===== config.mk =====
export PLATFORM = ihp-sg13g2
export DESIGN_NAME = banked_regfile_mp
export DESIGN_NICKNAME = d
export VERILOG_FILES = /design/src/rtl/banked_regfile_mp.sv
export SDC_FILE = /design/constraint.sdc
export NUM_CORES = 2
export LEC_CHECK = 0
export BUFFER_PORTS_ARGS = -buffer_cell sg13g2_buf_2
export CAP_MARGIN = 20
export CORE_MARGIN = 20
export CORE_UTILIZATION = 40
export CTS_CLUSTER_SIZE = 7
export DETAILED_ROUTE_END_ITERATION = 12
export PLACE_DENSITY = 0.64
export SLEW_MARGIN = 20
export SYNTH_ARGS = -nofsm -noshare
export SYNTH_HDL_FRONTEND = slang
export SYNTH_SLANG_ARGS = --single-unit

===== constraint.sdc =====
create_clock -name clk -period 2.3 [get_ports clk]
set_clock_uncertainty 0.05 [all_clocks]
set_input_delay 0.115 -clock clk [delete_from_list [all_inputs] [get_ports clk]]
set_output_delay 0.115 -clock clk [all_outputs]
set_load 0.005 [all_outputs]

===== src/rtl/banked_regfile_mp.sv =====
// banked_regfile_mp: ARM banked register file (33 physical regs + PC), multi-read-port, with bank-scrub engine.
// Define REGFILE_BYPASS_EN to forward same-cycle writes (and pc_we) to matching reads.
module banked_regfile_mp #(
    parameter int                DATA_W  = 32,
    parameter int                NUM_RD  = 3,
    parameter logic [DATA_W-1:0] RST_VAL = '0
) (
    input  logic                     clk,
    input  logic                     rst,
    input  logic [4:0]               M,
    input  logic [4*NUM_RD-1:0]      rd_addr,
    output logic [DATA_W*NUM_RD-1:0] rd_data,
    output logic [NUM_RD-1:0]        rd_err,
    input  logic                     wr_en,
    input  logic [3:0]               wr_addr,
    input  logic [DATA_W-1:0]        wr_data,
    input  logic                     pc_we,
    input  logic [DATA_W-1:0]        pc_wdata,
    input  logic                     scrub_req,
    input  logic [4:0]               scrub_mode,
    output logic                     scrub_busy,
    output logic                     scrub_done,
    output logic                     wr_err,
    output logic                     err_sticky,
    input  logic                     err_clr
);
    localparam logic [4:0] USR = 5'b10000, FIQ = 5'b10001, IRQ = 5'b10010, SVC = 5'b10011,
                           MON = 5'b10110, ABT = 5'b10111, HYP = 5'b11010, UND = 5'b11011,
                           SYS = 5'b11111;

    typedef enum logic [1:0] {IDLE, SCRUB, DONE} state_t;

    function automatic logic mode_ok(input logic [4:0] m);
        return m inside {USR, FIQ, IRQ, SVC, MON, ABT, HYP, UND, SYS};
    endfunction

    // Physical layout: 0-7 r0-r7, 8-12 r8-r12, 13/14 usr, 15-21 fiq r8-r14,
    // 22-31 r13/r14 pairs for irq/svc/mon/abt/und, 32 hyp r13. Returns {legal, index}.
    function automatic logic [6:0] map_reg(input logic [4:0] m, input logic [3:0] a);
        logic [5:0] base;
        logic [5:0] ax;
        logic [5:0] idx;
        logic       ok;
        ax = {2'b00, a};
        ok = mode_ok(m) && a != 4'd15 && !(m == HYP && a == 4'd14);
        case (m)
            FIQ:     base = 6'd20;
            IRQ:     base = 6'd22;
            SVC:     base = 6'd24;
            MON:     base = 6'd26;
            ABT:     base = 6'd28;
            UND:     base = 6'd30;
            HYP:     base = 6'd32;
            default: base = 6'd13;
        endcase
        idx = (a < 4'd8) ? ax : (a < 4'd13) ? ((m == FIQ) ? ax + 6'd7 : ax) : base + ax - 6'd13;
        return {ok, ok ? idx : 6'd0};
    endfunction

    logic [DATA_W-1:0] regs [0:32];
    logic [DATA_W-1:0] pc;
    state_t            state;
    logic [4:0]        s_mode;
    logic [3:0]        s_addr;
    logic [3:0]        s_last;
    logic [6:0]        wr_map;
    logic [6:0]        s_map;
    logic              wr_ok;
    logic              wr_rej;
    logic              scrub_bad;

    assign wr_map    = map_reg(M, wr_addr);
    assign s_map     = map_reg(s_mode, s_addr);
    assign wr_ok     = wr_en && state == IDLE && wr_map[6];
    assign wr_rej    = wr_en && !wr_ok;
    assign scrub_bad = scrub_req && state == IDLE && !mode_ok(scrub_mode);

    always_ff @(posedge clk or negedge rst) begin
        if (!rst) begin
            state      <= IDLE;
            s_mode     <= USR;
            s_addr     <= '0;
            s_last     <= '0;
            scrub_busy <= 1'b0;
            scrub_done <= 1'b0;
        end else begin
            case (state)
                IDLE: if (scrub_req && mode_ok(scrub_mode)) begin
                    state      <= SCRUB;
                    scrub_busy <= 1'b1;
                    s_mode     <= scrub_mode;
                    s_addr     <= (scrub_mode == FIQ) ? 4'd8 : (scrub_mode == USR || scrub_mode == SYS) ? 4'd0 : 4'd13;
                    s_last     <= (scrub_mode == HYP) ? 4'd13 : 4'd14;
                end
                SCRUB: if (s_addr == s_last) begin
                    state      <= DONE;
                    scrub_done <= 1'b1;
                end else begin
                    s_addr <= s_addr + 4'd1;
                end
                default: begin
                    state      <= IDLE;
                    scrub_busy <= 1'b0;
                    scrub_done <= 1'b0;
                end
            endcase
        end
    end

    // User writes are only accepted in IDLE, so they never collide with a scrub clear.
    always_ff @(posedge clk or negedge rst) begin
        if (!rst) begin
            for (int k = 0; k < 33; k++) regs[k] <= RST_VAL;
            pc <= RST_VAL;
        end else begin
            if (pc_we) pc <= pc_wdata;
            if (wr_ok) regs[wr_map[5:0]] <= wr_data;
            if (state == SCRUB) regs[s_map[5:0]] <= '0;
        end
    end

    always_ff @(posedge clk or negedge rst) begin
        if (!rst) begin
            wr_err     <= 1'b0;
            err_sticky <= 1'b0;
        end else begin
            wr_err     <= wr_rej | scrub_bad;
            err_sticky <= (err_sticky & ~err_clr) | wr_rej | scrub_bad | (|rd_err);
        end
    end

    for (genvar i = 0; i < NUM_RD; i++) begin : g_rd
        logic [3:0]        a;
        logic [6:0]        mr;
        logic [DATA_W-1:0] v;
        assign a         = rd_addr[4*i +: 4];
        assign mr        = map_reg(M, a);
        assign rd_err[i] = !mode_ok(M) || (a != 4'd15 && !mr[6]);
`ifdef REGFILE_BYPASS_EN
        assign v = (a == 4'd15) ? (pc_we ? pc_wdata : pc) :
                   (wr_ok && wr_map[5:0] == mr[5:0]) ? wr_data : regs[mr[5:0]];
`else
        assign v = (a == 4'd15) ? pc : regs[mr[5:0]];
`endif
        assign rd_data[DATA_W*i +: DATA_W] = rd_err[i] ? '0 : v;
    end
endmodule

==> results.json <==
{
  "status": "finished with violations",
  "failed_checks": "fanout limit, setup timing",
  "cts_tree": "built",
  "dp.cells": 10090,
  "slowest_delay_ns": 0.46,
  "taps": 0,
  "final.period_utilization_pct": 135.0,
  "area_delta_synth_final_pct": 24.47,
  "seq_area_frac_synth_pct": 35.22,
  "viasPerCell": 8.093,
  "hold_viol_final": 0,
  "die_x_um": 660.1,
  "avgSynthCellArea_um2": 16.26,
  "fmax_ghz": 0.3220,
  "ys.flop_type": "dfrbpq_1",
  "grt_pass1_vias": 79450,
  "fin_area_um2": 191500,
  "drt-total-wl_um": 577900,
  "grt-ovfl-total": 0,
  "syn_inst": 9459,
  "finalPower_mw": 67.03,
  "die_h_um": 660.1,
  "arrival_ns": 2.94,
  "rsz0062_at_grt": "true",
  "grt_max_degree": 17,
  "min_period_ns": 3.105,
  "row_count": 163,
  "setup_slack_ns": -0.8053,
  "fanout_violations": 3,
  "cp_max_fo": 4,
  "p_leak_nw": 13780,
  "h-tree-depth": 5,
  "clockBufferDepth": 4,
  "pin_count": 199,
  "layoutNonFillerInstCount": 10750,
  "root_buffer": "buf_16",
  "netlist_area_um2": 153800,
  "gp_congestion": 0.6444,
  "initial_core_util_pct": 40.29,
  "worst_pin_slew_ns": 0.5654,
  "clkSlewWorstSetupHoldPaths_ns": 0.03,
  "hp-class": "in2async",
  "track_usage_pct": 16.26,
  "synth_cell_types": 40,
  "slowest_stage": "nor4_2",
  "route.detailed.drc": 0,
  "drv_slew": 0,
  "firstDrtPassIters": 7,
  "buffer_ports.inserted": 198,
  "numClockSinks": 1106,
  "drv_cap": 0,
  "startpoint_type": "input pin",
  "clkLatencyLatePin_ns": 0.47,
  "die_area_um2": 435800,
  "detail_route.iter0.violations": 10480,
  "dpl.hpwl_um": 457800,
  "detail-route-antenna-nets": 0,
  "setup_tns_ns": -630.34,
  "synth_nets": 9555,
  "place_area_um2": 167400,
  "antenna_found_initial": 6,
  "yosysWarnings": 1,
  "final_util_pct": 50.15,
  "critPathBufInv": 8,
  "setup_viol_count_final": 1120,
  "peakVddDrop_mv": 13.44,
  "path_cells": "buf_2, nand3_1, nor2_2, or4_1, buf_8, buf_8, nor2_1, buf_1, and2_1, a21o_1, o21ai_1, buf_8, buf_1, nor2_2, nor4_2, buf_4, a221oi_1, nor2_1, buf_2",
  "critPathTopFamily": "simple AND/OR/NAND/NOR gates",
  "dp_slack_ns": -1.359,
  "holdWs_ns": 0.1335,
  "worst_setup_path_end_kind": "output pin",
  "ys_ff_latch": 1106,
  "numCtsBuffers": 207,
  "path_class": "in2out",
  "grt_pass1_wl_um": 772100,
  "cpMostUsedCell": "buf_8",
  "worstPathRequired_ns": 2.13,
  "finalNetCount": 10840,
  "wl_per_cell_um": 53.74,
  "core_um2": 381800,
  "p_per_area_nw_per_um2": 350.1,
  "via_count": 87020,
  "drive_gt1_share_pct": 23.99,
  "slew_headroom_pct": 77.45
}
==> registers in the layout, summed over array words and instances, names as in the netlist <==
name / count
s_addr: 4
state: 2
scrub_busy: 1
s_last: 3
regs: 1056
s_mode: 5
scrub_done: 1
err_sticky: 1
wr_err: 1
pc: 32
==> synthesized netlist by cell type, types with 10 or more instances <==
library cell,n,area (um^2)
a21o_1,42,533.4
nor2b_1,79,716.7
and3_1,18,228.6
nor3_1,38,344.7
or4_1,10,145.2
or2_1,40,362.9
mux4_1,557,21220
nand3b_1,13,165.1
buf_8,204,4812
o21ai_1,535,4854
inv_1,48,261.3
buf_16,10,453.6
buf_4,354,5138
dfrbpq_1,1106,54180
buf_1,1250,9072
a21oi_1,993,9008
nand2_1,1785,12950
mux2_1,723,13120
nand2b_1,120,1089
buf_2,343,3112
nor2_1,252,1829
a221oi_1,157,2279
a22oi_1,188,2040
nand4_1,40,435.5
nand3_1,216,1960
and2_1,197,1787
nor4_1,61,664.1
==> path summary, 6_finish.rpt <==
kind | end | cells past startpoint | slack (ns) | startpoint
min in group clk | pc[19] | 3 | 0.14 | pc_we
worst max register to register | regs[377] | 16 | -0.03 | s_mode[0]
worst min register to register | scrub_busy | 2 | 0.24 | scrub_busy
worst min-delay path | regs[1046] | 1 | 0.13 | rst
max in group asynchronous | regs[530] | 5 | 1.20 | rst
worst max-delay path | rd_data[15] | 19 | -0.81 | rd_addr[3]
==> kinds of logic (layout without fill, tap and decap cells) <==
| family | after synthesis | count (layout) | share of synthesized area (%) |
|---|---|---|---|
| AO/OA/AOI/OAI | 1924 | 1924 | 12.25 |
| XOR/XNOR | 12 | 12 | 0.1132 |
| buffers and inverters | 2217 | 3501 | 14.89 |
| flip-flops | 1106 | 1106 | 35.22 |
| multiplexers | 1280 | 1280 | 22.33 |
| other | 0 | 10 | 0 |
| AND/OR/NAND/NOR | 2920 | 2920 | 15.19 |
==> layer usage <==
metal | routed length (um) | vias up | global-route usage (%) | share of wire (%)
Metal1 | - | 36210 | - | -
Metal2 | 227700 | 41870 | 35.06 | 39
Metal3 | 246200 | 8267 | 25.42 | 43
Metal4 | 90450 | 674 | 4.779 | 16
Metal5 | 13460 | - | 0.9561 | 2.3
==> repair_timing <==
item                                     CTS  global route
endpoints found under the hold margin    142             6
endpoints found under the setup margin  1011          1136
gates resized for setup                  912           324
setup buffers                            328           137
pin swaps                                444           295
hold buffers                              74             4
==> worst register-to-register path, stage delays in order, from the launching register on <==
cell and delay (ns):
dfrbpq_2 0.22, nand2b_1 0.10, a21o_1 0.13, a21o_1 0.13, o21ai_1 0.15, buf_2 0.13, a21oi_1 0.07, nor4_1 0.18
o21ai_1 0.14, buf_1 0.09, a21oi_1 0.09, o21ai_1 0.11, buf_8 0.11, nor2_1 0.15, buf_8 0.15, buf_1 0.12
a21oi_1 0.05
==> area by class of cell <==
type | instances | area, um^2
inverters | 56 | 330.2
flip-flops and latches | 1106 | 54190
diodes | 10 | 54.43
repair buffers | 3236 | 48950
fillers | 20290 | 190300
multi-input cells | 6136 | 78470
clock buffers | 209 | 9480
==> placed cells by master (no fill, tap or decap), types with 15 or more instances in the layout <==
| master | instances |
|---|---|
| dlygate4sd3_1 | 78 |
| nand4_1 | 40 |
| nor3_2 | 21 |
| a21oi_2 | 90 |
| buf_1 | 1195 |
| buf_4 | 352 |
| nor2b_1 | 69 |
| nor2b_2 | 15 |
| nand2_2 | 44 |
| nor4_2 | 55 |
| a21oi_1 | 912 |
| and3_1 | 15 |
| mux4_1 | 557 |
| and2_1 | 190 |
| a22oi_1 | 188 |
| nand2_1 | 1749 |
| mux2_1 | 691 |
| nor3_1 | 24 |
| buf_8 | 688 |
| nand2b_1 | 117 |
| inv_1 | 44 |
| buf_16 | 465 |
| or2_1 | 35 |
| buf_2 | 667 |
| nor2_1 | 157 |
| mux2_2 | 32 |
| a221oi_1 | 157 |
| a21o_1 | 35 |
| o21ai_1 | 535 |
| dfrbpq_1 | 1102 |
| nor2_2 | 104 |
| nand3_1 | 216 |
==> power by group <==
group | internal [mW] | switching [mW]
logic | 8.58 | 8.22
clock network | 13.2 | 6.90
registers | 28.6 | 1.54
Note: power is estimated with default switching activity, not from simulation.
